### config.mk
export PLATFORM = asap7
export DESIGN_NAME = seletor_registo_r
export DESIGN_NICKNAME = d
export VERILOG_FILES = /design/src/rtl/seletor_registo_r_pkg.sv /design/src/rtl/seletor_registo_r_contador_timeout.sv /design/src/rtl/seletor_registo_r.sv
export SDC_FILE = /design/constraint.sdc
export NUM_CORES = 1
export LEC_CHECK = 0
export BUFFER_PORTS_ARGS = -buffer_cell BUFx2_ASAP7_75t_R
export CAP_MARGIN = 15
export CORE_ASPECT_RATIO = 1.4
export CORE_MARGIN = 3
export CORE_UTILIZATION = 53
export CORNER = TC
export CTS_CLUSTER_DIAMETER = 10
export CTS_CLUSTER_SIZE = 40
export DETAILED_ROUTE_END_ITERATION = 7
export GPL_TIMING_DRIVEN = 0
export PLACE_DENSITY_LB_ADDON = 0.1
export RECOVER_POWER = 100
export SLEW_MARGIN = 20
export SYNTH_ARGS = -nofsm -noshare
export SYNTH_HDL_FRONTEND = slang
export SYNTH_SLANG_ARGS = --single-unit
### constraint.sdc
# times in ps, capacitances in fF
create_clock -name clk -period 700 [get_ports clk]
set_clock_uncertainty 20 [all_clocks]
set_input_delay 140 -clock clk [delete_from_list [all_inputs] [get_ports clk]]
set_output_delay 140 -clock clk [all_outputs]
set_load 0.5 [all_outputs]
### src/rtl/seletor_registo_r_pkg.sv
// rtl/seletor_registo_r_pkg.sv - shared source indices, state encoding and counter sizing
package seletor_registo_r_pkg;

  localparam int SRC_CONST = 0;
  localparam int SRC_MEM   = 1;
  localparam int SRC_IN    = 2;
  localparam int SRC_RES   = 3;

  typedef enum logic {
    IDLE    = 1'b0,
    WAIT_IN = 1'b1
  } state_e;

  // A single-cycle timeout still needs one counter bit.
  function automatic int cnt_width(input int t);
    return (t > 1) ? $clog2(t) : 1;
  endfunction

endpackage

### src/rtl/seletor_registo_r_contador_timeout.sv
// rtl/seletor_registo_r_contador_timeout.sv - loadable down-counter with zero flag for the WAIT_IN timeout
module contador_timeout
  import seletor_registo_r_pkg::*;
#(
  parameter int TIMEOUT = 16,
  parameter int CW      = cnt_width(TIMEOUT)
) (
  input  logic          clk,
  input  logic          rst_n,
  input  logic          load_i,
  input  logic [CW-1:0] load_val_i,
  input  logic          en_i,
  output logic          zero_o
);

  logic [CW-1:0] cnt_q, cnt_d;

  always_comb begin
    cnt_d = cnt_q;
    if (load_i) begin
      cnt_d = load_val_i;
    end else if (en_i && (cnt_q != '0)) begin
      cnt_d = cnt_q - 1'b1;
    end
  end

  always_ff @(posedge clk or negedge rst_n) begin
    if (!rst_n) begin
      cnt_q <= '0;
    end else begin
      cnt_q <= cnt_d;
    end
  end

  assign zero_o = (cnt_q == '0);

endmodule

### src/rtl/seletor_registo_r.sv
// rtl/seletor_registo_r.sv - register R source selector with external-input handshake,
// timeout and out-of-range select error
module seletor_registo_r
  import seletor_registo_r_pkg::*;
#(
  parameter int WIDTH   = 8,
  parameter int NUM_SRC = 5,
  parameter int SEL_W   = 3,
  parameter int IN_IDX  = SRC_IN,
  parameter int TIMEOUT = 16
) (
  input  logic                     clk,
  input  logic                     rst_n,
  input  logic [NUM_SRC*WIDTH-1:0] src_data,
  input  logic [SEL_W-1:0]         sel,
  input  logic                     load_req,
  input  logic                     in_valid,
  output logic                     in_ready,
  output logic [WIDTH-1:0]         dados_r,
  output logic                     load_done,
  output logic                     busy,
  output logic                     sel_err,
  output logic                     timeout_err
);

  localparam int               CW        = cnt_width(TIMEOUT);
  localparam logic [CW-1:0]    CNT_LOAD  = CW'(TIMEOUT - 1);
  localparam logic [SEL_W:0]   NUM_SRC_V = (SEL_W + 1)'(NUM_SRC);
  localparam logic [SEL_W-1:0] IN_IDX_V  = SEL_W'(IN_IDX);

  state_e           state_q, state_d;
  logic [WIDTH-1:0] r_q, r_d;
  logic [SEL_W-1:0] sel_q, sel_d;
  logic             load_done_q, load_done_d;
  logic             sel_err_q, sel_err_d;
  logic             timeout_err_q, timeout_err_d;

  logic             cnt_load, cnt_en, cnt_zero;
  logic [SEL_W-1:0] mux_idx;
  logic [WIDTH-1:0] mux_data;

  contador_timeout #(
    .TIMEOUT (TIMEOUT),
    .CW      (CW)
  ) u_contador_timeout (
    .clk        (clk),
    .rst_n      (rst_n),
    .load_i     (cnt_load),
    .load_val_i (CNT_LOAD),
    .en_i       (cnt_en),
    .zero_o     (cnt_zero)
  );

  // While waiting, the latched index drives the mux so sel may change freely.
  assign mux_idx = (state_q == WAIT_IN) ? sel_q : sel;

  always_comb begin
    mux_data = '0;
    for (int k = 0; k < NUM_SRC; k++) begin
      if (mux_idx == SEL_W'(k)) begin
        mux_data = src_data[k*WIDTH +: WIDTH];
      end
    end
  end

  always_comb begin
    state_d       = state_q;
    r_d           = r_q;
    sel_d         = sel_q;
    load_done_d   = 1'b0;
    sel_err_d     = 1'b0;
    timeout_err_d = 1'b0;
    cnt_load      = 1'b0;
    cnt_en        = 1'b0;
    case (state_q)
      IDLE: begin
        if (load_req) begin
          if ({1'b0, sel} >= NUM_SRC_V) begin
            sel_err_d = 1'b1;
          end else if ((sel != IN_IDX_V) || in_valid) begin
            r_d         = mux_data;
            load_done_d = 1'b1;
          end else begin
            state_d  = WAIT_IN;
            sel_d    = sel;
            cnt_load = 1'b1;
          end
        end
      end
      WAIT_IN: begin
        // Data arriving in the expiry cycle takes priority over the timeout.
        if (in_valid) begin
          r_d         = mux_data;
          load_done_d = 1'b1;
          state_d     = IDLE;
        end else if (cnt_zero) begin
          timeout_err_d = 1'b1;
          state_d       = IDLE;
        end else begin
          cnt_en = 1'b1;
        end
      end
      default: state_d = IDLE;
    endcase
  end

  always_ff @(posedge clk or negedge rst_n) begin
    if (!rst_n) begin
      state_q       <= IDLE;
      r_q           <= '0;
      sel_q         <= '0;
      load_done_q   <= 1'b0;
      sel_err_q     <= 1'b0;
      timeout_err_q <= 1'b0;
    end else begin
      state_q       <= state_d;
      r_q           <= r_d;
      sel_q         <= sel_d;
      load_done_q   <= load_done_d;
      sel_err_q     <= sel_err_d;
      timeout_err_q <= timeout_err_d;
    end
  end

  assign in_ready    = (state_q == WAIT_IN);
  assign busy        = (state_q == WAIT_IN);
  assign dados_r     = r_q;
  assign load_done   = load_done_q;
  assign sel_err     = sel_err_q;
  assign timeout_err = timeout_err_q;

endmodule

**After elaboration in Yosys (flattened, before gate mapping)**

Index checks and enable logic that the tools add are counted.

- Flip-flop bits (word level): 19
- Input port bits: 47
- Output and inout port bits: 13
- Word-level logic and storage cells: 61

- $add $sub $neg: 1
- Magnitude comparators: 1
- Equality and inequality tests: 9
- Muxes and demuxes: 32
- Bitwise logic cells: 3
- Reductions and logical operators: 8

Operators by type and width:

| cell | count |
|---|---|
| $mux W8 | 9 |
| $mux W1 | 17 |
| $pmux W8 S2 | 1 |
| $mux W4 | 2 |
| $ne A2 B2 Y1 const B | 4 |
| $reduce_and A4 Y1 | 2 |
| $eq A3 B2 Y1 const B | 2 |
| $logic_not A4 Y1 | 1 |
| $pmux W1 S2 | 2 |
| $reduce_bool A4 Y1 | 1 |
| $sub A4 B1 Y4 const B | 1 |
| $eq A3 B1 Y1 const B | 1 |
| $eq A3 B3 Y1 const B | 1 |
| $ge A3 B3 Y1 const B | 1 |
| $logic_not A3 Y1 | 1 |
| $mux W3 | 1 |
| $ne A3 B2 Y1 const B | 1 |
| $not A1 Y1 | 3 |
| $reduce_bool A2 Y1 | 1 |
| $logic_and A1 B1 Y1 | 1 |
| $logic_or A1 B1 Y1 | 1 |

**Depth between registers and ports, before layout**

Gate-level depths: netlist (run 1).

- Word-level depth: 11
- Depth in mapped cells: 7
- Gate-level depth less buffers: 5

**Hierarchy**

Synthesis (run 1) repeated with hierarchy kept, for this count alone.

- Cell total of the unflattened synthesis: 142
- Area total of the unflattened synthesis: 19.683 um2

Modules (own cells, without submodules):

| module | instances | cells an instance | area each (um2) | seq. area each (um2) |
|---|---|---|---|---|
| seletor_registo_r | 1 | 116 | 15.951 | 5.686 |
| contador_timeout | 1 | 26 | 3.732 | 1.516 |

**Worst setup path after synthesis (run 1)**

OpenSTA, ideal clock, no wires.

- Path type: input -> register
- From: input port sel[0]
- To: register r_q[1] (netlist: dados_r[1])
- Library setup time: 18.8 ps
- Arrival time: 281.1 ps
- Required time: 661.2 ps
- Path slack: 380.1 ps
- Stages on the path: 5
- Buffers on the path: 0
- Cells stage by stage: NAND2x1 -> NAND2x1 -> AND3x1 -> AO221x1 -> OA22x2

- Word-level cells in the longest chain between the ends: 11
- Elaborated cells between the ends (all ways): 22
- Classes of those cells: 1 x order compare; 7 x eq/ne; 11 x mux; 3 x reduce/logical

Ends and longest elaborated chain:

| item | RTL line | text |
|---|---|---|
| from (decl) | seletor_registo_r.sv:15 | `input logic [SEL_W-1:0] sel,` |
| $mux W3 | seletor_registo_r.sv:55 | `assign mux_idx = (state_q == WAIT_IN) ? sel_q : sel;` |
| $logic_not A3 Y1 | seletor_registo_r.sv:60 | `if (mux_idx == SEL_W'(k)) begin` |
| $mux W8 (5 in a row) | seletor_registo_r.sv:60 |  |
| $mux W8 | seletor_registo_r.sv:80 | `end else if ((sel != IN_IDX_V) \|\| in_valid) begin` |
| $mux W8 | seletor_registo_r.sv:78 | `if ({1'b0, sel} >= NUM_SRC_V) begin` |
| $mux W8 | seletor_registo_r.sv:77 | `if (load_req) begin` |
| $pmux W8 S2 | seletor_registo_r.sv:75 | `case (state_q)` |
| to (signal assigned) | seletor_registo_r.sv:117 | `r_q <= r_d;` |
| to (decl) | seletor_registo_r.sv:32 | `logic [WIDTH-1:0] r_q, r_d;` |

Parallel ways exist; a longest one is shown, timed or not. The select of a mux whose other input is x is not followed.
A chain may end at the register's enable or synchronous reset.

**Worst setup path after layout (run 1)**

- From: register state_q (netlist: busy)
- To: output port in_ready

RTL lines:

| item | RTL line | text |
|---|---|---|
| from (decl) | seletor_registo_r.sv:31 | `state_e state_q, state_d;` |
| from (signal assigned) | seletor_registo_r.sv:116 | `state_q <= state_d;` |
| to (decl) | seletor_registo_r.sv:18 | `output logic in_ready,` |

No word-level cell between the ends.

==> results.json, run 1 <==
{
  "maxCapViolations": 0,
  "critical_path.cell_chain": "BUFx2 > INVx1 > BUFx2 > BUFx2",
  "cts_sinks": 19,
  "yosys_register_bits": 19,
  "post_cts_resize_count": 0,
  "drtIter0Drc": 48,
  "drive_above_1_share_pct": 39.7,
  "power_density_nw_per_um2": 3630,
  "ff2ff_setup_slack_ps": 380,
  "die_width_um": 10.9,
  "signed_area_change_from_the_synthesized_netlist_to_the_final_layout_pct": 37.5,
  "numCtsBuffers": 3,
  "clock_tree.htree_level_count": 1,
  "fmax_ghz": 2.72,
  "critical_path_cell_with_the_highest_stage_delay": "DFFASRHQNx1_ASAP7_75t_R",
  "clock_pin_slew_of_the_registers_on_the_worst_case_setup_and_hold_paths_ps": 36,
  "design.core.area_um2": 31.8,
  "asyncSetResetFlopFracSynth_pct": 100,
  "worst_slew_pin_slew_ps": 88.3,
  "synth_warnings": 1,
  "final_period_util_pct": 52.6,
  "cts_post_setup_buffers_inserted": 0,
  "detailedPlace.worstSlack_ps": 336,
  "setup_slack_ps": 332,
  "worst-setup-path-type": "reg -> out",
  "synth_seq_area_share_pct": 39.6,
  "startpoint_type_of_the_worst_setup_path": "flop",
  "post_synthesis_instance_area_um2": 18.2,
  "holdCritPathClass": "reg -> reg",
  "drt-wirelength-per-cell_um": 2.26,
  "ctsLongestPathBuffers": 2,
  "drcViolationCount": 0,
  "number_of_placement_rows": 24,
  "power.static_leakage_nw": 16.8,
  "postCtsHoldBufs": 0,
  "synthDominantAreaCellType": "DFFASRHQNx1_ASAP7_75t_R",
  "globalRouteOverflowTotal": 0,
  "worst-endpoint-arrival_ps": 208,
  "synthesis.area_per_instance_um2": 0.132,
  "drt_pass1_iterations": 3,
  "globalRouteTotalUtil_pct": 5.01,
  "ios": 60,
  "post-synth-top-area-fraction_pct": 39.6,
  "ys_types": 24,
  "netlist_top_cells_area": "DFFASRHQNx1_ASAP7_75t_R, AO21x1_ASAP7_75t_R, OA22x2_ASAP7_75t_R",
  "finalNetCount": 267,
  "ant_nets": 0,
  "initial_utilization_pct": 57.1,
  "final_period_minus_worst_setup_slack_ps": 368,
  "final_hold_viol_count": 0,
  "cpMostUsedCell": "BUFx2_ASAP7_75t_R",
  "p_total_mw": 0.0905,
  "maximum_number_of_pins_on_one_net_before_global_route_repair": 20,
  "unrepaired_setup_endpoints_after_global_routing": "false",
  "worstSkewPairLatency_ps": 47,
  "design.die.area_um2": 142,
  "relSlewSlack_pct": 72.4,
  "outcome": "finished, final reports clean",
  "via_per_inst": 6.50,
  "tritoncts": "done",
  "gp_congestion": 0.533,
  "cts_root_buf": "BUFx2_ASAP7_75t_R",
  "slew_violations": 0,
  "critical_path.endpoint_type": "output pin",
  "io_buffer_count": 59,
  "antenna_cells": 0,
  "hpwl_um": 515,
  "numPlacedInstances": 263,
  "critPathRequiredTime_ps": 540,
  "setup_violations": 0,
  "routed_wl_um": 603,
  "fin_tns_setup_ps": 0,
  "layoutNonFillerInstCount": 267,
  "delay_of_the_slowest_cell_on_the_worst_path_ps": 61,
  "path_max_fanout": 10,
  "number_of_global_route_vias_before_repair": 1705,
  "layout_common_cells": "BUFx2_ASAP7_75t_R, INVx1_ASAP7_75t_R, DFFASRHQNx1_ASAP7_75t_R, TIEHIx1_ASAP7_75t_R, AO21x1_ASAP7_75t_R",
  "postSynth.topFlopCell": "DFFASRHQNx1_ASAP7_75t_R",
  "n_fill_cell": 187,
  "syn_inst": 138,
  "worst_ir_drop_vdd_mv": 1.34,
  "layout_commonest_cell": "BUFx2_ASAP7_75t_R",
  "die-height_um": 12.9,
  "routed-via-count": 1736,
  "first_pass_grt_wire_length_um": 896
}
## critical path, delay by kind of cell (launching register included)
family | cells | cell delay [ps]
flip-flops | 1 | 61
buffers and inverters | 4 | 98
## registers in the layout, indices dropped and copies added, names as in the netlist
signal	count
sel_q	3
u_contador_timeout.cnt_q	4
busy	1
load_done	1
dados_r	8
sel_err	1
timeout_err	1
## metrics by stage
step	area, um2	hold WS, ps	utilization, %
after floorplan	19.0	33.3	-
after global placement	24.7	35.2	77.4
after detailed placement	24.7	36.1	77.4
after CTS	25.1	35.0	78.8
after global routing	25.0	36.7	78.4
final	25.0	35.5	78.4
## area by class of cell
class | count | area, um2 | area share (%)
Buffer | 5 | 0.437 | 1.75
Clock buffer | 4 | 0.423 | 1.69
Inverter | 21 | 0.919 | 3.68
Multi-Input combinational cell | 92 | 9.46 | 37.9
Sequential cell | 19 | 7.20 | 28.8
Tap cell | 48 | 1.40 | 5.60
Tie cell | 19 | 0.831 | 3.33
Timing Repair Buffer | 59 | 4.30 | 17.2
## routing by layer
layer  track usage, %  vias to the layer above  routed length (um)
M7                  0                        -                   0
M6                  0                        0                   0
M5               3.67                        0                  72
M4               3.92                       37                 105
M3               9.50                      145                 270
M2               7.78                      908                 156
M1                  -                      646                   -
## kinds of logic after synthesis
family                 after synthesis  synth area share [%]
buffers and inverters               26                  8.03
and+or+nand+nor                     45                  22.5
DFF                                 19                  39.6
AOI/OAI and AO/OA                   47                  29.6
other                                1                 0.241
## synthesized netlist by cell type (5+ instances only)
library cell	instances
INVx1_ASAP7_75t_R	20
DFFASRHQNx1_ASAP7_75t_R	19
AO21x1_ASAP7_75t_R	17
AND3x1_ASAP7_75t_R	12
AO32x1_ASAP7_75t_R	8
OA22x2_ASAP7_75t_R	8
AND2x2_ASAP7_75t_R	6
AND4x1_ASAP7_75t_R	6
AO22x1_ASAP7_75t_R	6
NAND2x1_ASAP7_75t_R	6
NOR2x1_ASAP7_75t_R	6
OR3x1_ASAP7_75t_R	5
## power by group
group,total (mW),switching (mW),leakage [nW],internal (mW)
Sequential,0.0376,0.00372,3.39,0.0339
Clock,0.0209,0.0105,0.512,0.0104
Combinational,0.0320,0.0147,12.9,0.0173
Total,0.0905,0.0289,16.8,0.0616
## path summary, 6_finish.rpt
check	from	end	depth (start not counted)
max	busy$_DFF_PN0_	in_ready	4
min	sel_q[1]$_DFFE_PN0P_	sel_q[1]$_DFFE_PN0P_	1
min reg2reg	sel_q[1]$_DFFE_PN0P_	sel_q[1]$_DFFE_PN0P_	1
min in group asynchronous	rst_n	dados_r[1]$_DFFE_PN0P_	1
max reg2reg	busy$_DFF_PN0_	dados_r[6]$_DFFE_PN0P_	6
max in group asynchronous	rst_n	dados_r[3]$_DFFE_PN0P_	1
Note: power is estimated with default switching activity, not from simulation.
==> inputs of run 2 (changes only) <==
ABC_AREA = 1   (was default)
CORE_UTILIZATION = 47   (was 53)
clock period = 300 ps   (was 700 ps; I/O delays follow)
==> results.json, run 2 <==
{
  "clock_pin_slew_of_the_registers_on_the_worst_case_setup_and_hold_paths_ps": 35,
  "unrepaired_setup_endpoints_after_global_routing": "true",
  "maxCapViolations": 0,
  "holdCritStartpoint": "src_data[20]",
  "post_synthesis_instance_area_um2": 24.0,
  "detailedPlace.worstSlack_ps": -9.74,
  "post-synth-top-area-fraction_pct": 30.0,
  "die-height_um": 14.5,
  "drcViolationCount": 0,
  "ctsLongestPathBuffers": 2,
  "antenna_cells": 0,
  "gp_congestion": 0.527,
  "yosys.cell_count.top_type": "NAND3x1_ASAP7_75t_R",
  "via_per_inst": 5.47,
  "clock_tree.htree_level_count": 1,
  "routed-wl-m4_um": 79,
  "wl_m2_um": 190,
  "final_hold_viol_count": 0,
  "startpoint_type_of_the_worst_setup_path": "flop",
  "n_fill_cell": 286,
  "critical_path.endpoint_type": "output pin",
  "worst_slew_pin_slew_ps": 88.1,
  "final_period_minus_worst_setup_slack_ps": 297,
  "cp-startpoint": "busy$_DFF_PN0_",
  "slew_violations": 0,
  "globalRouteOverflowTotal": 0,
  "netlist_top_cells_area": "DFFASRHQNx1_ASAP7_75t_R, NAND3x1_ASAP7_75t_R, NAND2x1_ASAP7_75t_R",
  "critical_path.reg2reg.startpoint": "busy$_DFF_PN0_",
  "final_period_util_pct": 99.2,
  "synthesis.area_per_instance_um2": 0.138,
  "design.die.area_um2": 174,
  "cts_root_buf": "BUFx2_ASAP7_75t_R",
  "synthDominantAreaCellType": "DFFASRHQNx1_ASAP7_75t_R",
  "syn_inst": 174,
  "die_width_um": 12.0,
  "setup_slack_ps": 2.53,
  "first_pass_grt_wire_length_um": 912,
  "routed_wl_um": 594,
  "synthTopCellsByCount": "NAND3x1_ASAP7_75t_R, NAND2x1_ASAP7_75t_R, NOR2x1_ASAP7_75t_R",
  "numCtsBuffers": 3,
  "power_density_nw_per_um2": 7480,
  "ys_types": 25,
  "worst-setup-path-type": "reg -> out",
  "ant_nets": 0,
  "worst_hold_path.num_cells": 3,
  "asyncSetResetFlopFracSynth_pct": 100,
  "layout_commonest_cell": "BUFx2_ASAP7_75t_R",
  "numPlacedInstances": 311,
  "largest_register_ffs": 8,
  "worstHoldEndpoint": "dados_r[4]$_DFFE_PN0P_",
  "p_total_mw": 0.237,
  "number_of_global_route_vias_before_repair": 1723,
  "worst_r2r_path_depth": 9,
  "path_max_fanout": 10,
  "relSlewSlack_pct": 72.5,
  "io_buffer_count": 59,
  "worst-endpoint-arrival_ps": 217,
  "ios": 60,
  "worst_ir_drop_vdd_mv": 1.68,
  "drt-wirelength-per-cell_um": 1.86,
  "cts_sinks": 19,
  "outcome": "finished, final reports clean",
  "number_of_placement_rows": 30,
  "setup_violations": 0,
  "hpwl_um": 522,
  "drt_pass1_iterations": 3,
  "layout_common_cells": "BUFx2_ASAP7_75t_R, NAND3x1_ASAP7_75t_R, NAND2x1_ASAP7_75t_R, NOR2x1_ASAP7_75t_R",
  "design.core.area_um2": 48.6,
  "layoutNonFillerInstCount": 319,
  "tritoncts": "done",
  "drive_above_1_share_pct": 39.0,
  "finalNetCount": 307,
  "initial_utilization_pct": 49.4,
  "routed-via-count": 1746,
  "yosys_register_bits": 19,
  "reg2reg_to": "dados_r[7]$_DFFE_PN0P_",
  "ff2ff_setup_slack_ps": 5,
  "drtIter0Drc": 36,
  "maximum_number_of_pins_on_one_net_before_global_route_repair": 20,
  "postSynth.topFlopCell": "DFFASRHQNx1_ASAP7_75t_R",
  "power.static_leakage_nw": 22.6,
  "holdCritPathClass": "in -> reg",
  "fin_tns_setup_ps": 0,
  "synth_seq_area_share_pct": 30.0,
  "worstSkewPairLatency_ps": 47,
  "globalRouteTotalUtil_pct": 4.16,
  "critPathRequiredTime_ps": 220,
  "synth_warnings": 1,
  "detailroute.wirelength.m3_um": 251,
  "fmax_ghz": 3.36,
  "signed_area_change_from_the_synthesized_netlist_to_the_final_layout_pct": 32.2
}
## run 2: cell types whose count changed after synthesis, sizes merged, moves of 13 or more
cell   delta
NOR2     +18
NAND2    +18
AO21     -16
AOI21    +13
NAND3    +32
## run 2: cells by family after synthesis
logic type | after synthesis | synth area share, %
and+or+nand+nor | 101 | 48.3
buffers and inverters | 28 | 9.42
AOI/OAI and AO/OA | 25 | 12.0
DFF | 19 | 30.0
other | 1 | 0.182
## run 2: layout make-up
class	count	area, um2	area share, %
Inverter	19	0.875	2.76
Sequential cell	19	7.20	22.7
Tie cell	19	0.831	2.62
Multi-Input combinational cell	126	14.5	45.7
Clock buffer	4	0.423	1.33
Buffer	9	1.40	4.41
Timing Repair Buffer	63	4.75	15.0
Tap cell	60	1.75	5.52
## run 2: metal layers
layer	part of all wire (%)	vias up	GRT usage, %
M7	0	-	0
M6	0	0	0
M5	12	0	3.14
M4	13	37	2.67
M3	42	107	7.58
M2	32	894	7.24
M1	-	708	-
## run 2: critical path, stage by stage (launching register included)
cell	delay, ps
DFFASRHQNx1_ASAP7_75t_R	84
BUFx12f_ASAP7_75t_R	33
INVx2_ASAP7_75t_R	15
BUFx2_ASAP7_75t_R	21
BUFx2_ASAP7_75t_R	17
## run 2: worst max path at each step
| stage | end | cells past startpoint |
|---|---|---|
| floorplan | dados_r[5]$_DFFE_PN0P_ | 9 |
| global placement | dados_r[7]$_DFFE_PN0P_ | 9 |
| detailed placement | dados_r[0]$_DFFE_PN0P_ | 9 |
| CTS | in_ready | 4 |
| global route | in_ready | 4 |
| finish | in_ready | 4 |
## run 2: metrics by stage
stage	hold WS (ps)	instance area [um2]	utilization [%]
global route	5.52	31.7	65.3
global placement	35.4	30.8	63.5
CTS	9.17	31.6	65.1
finish	9.34	31.7	65.3
floorplan	18.8	24.8	-
detailed placement	35.5	30.8	63.5
## run 2: timing repair
item                       CTS  global route
hold endpoints to repair    13             0
gates resized for setup      1             0
pin swaps                    1             1
hold buffers                 1             0
setup buffers                2             1
setup endpoints to repair    8             8
## run 2: where the power goes
| group | leakage (nW) | internal [mW] | switching [mW] |
|---|---|---|---|
| Clock | 0.512 | 0.0243 | 0.0235 |
| Sequential | 3.38 | 0.0799 | 0.0102 |
| Combinational | 18.7 | 0.0475 | 0.0519 |
| Total | 22.6 | 0.152 | 0.0856 |
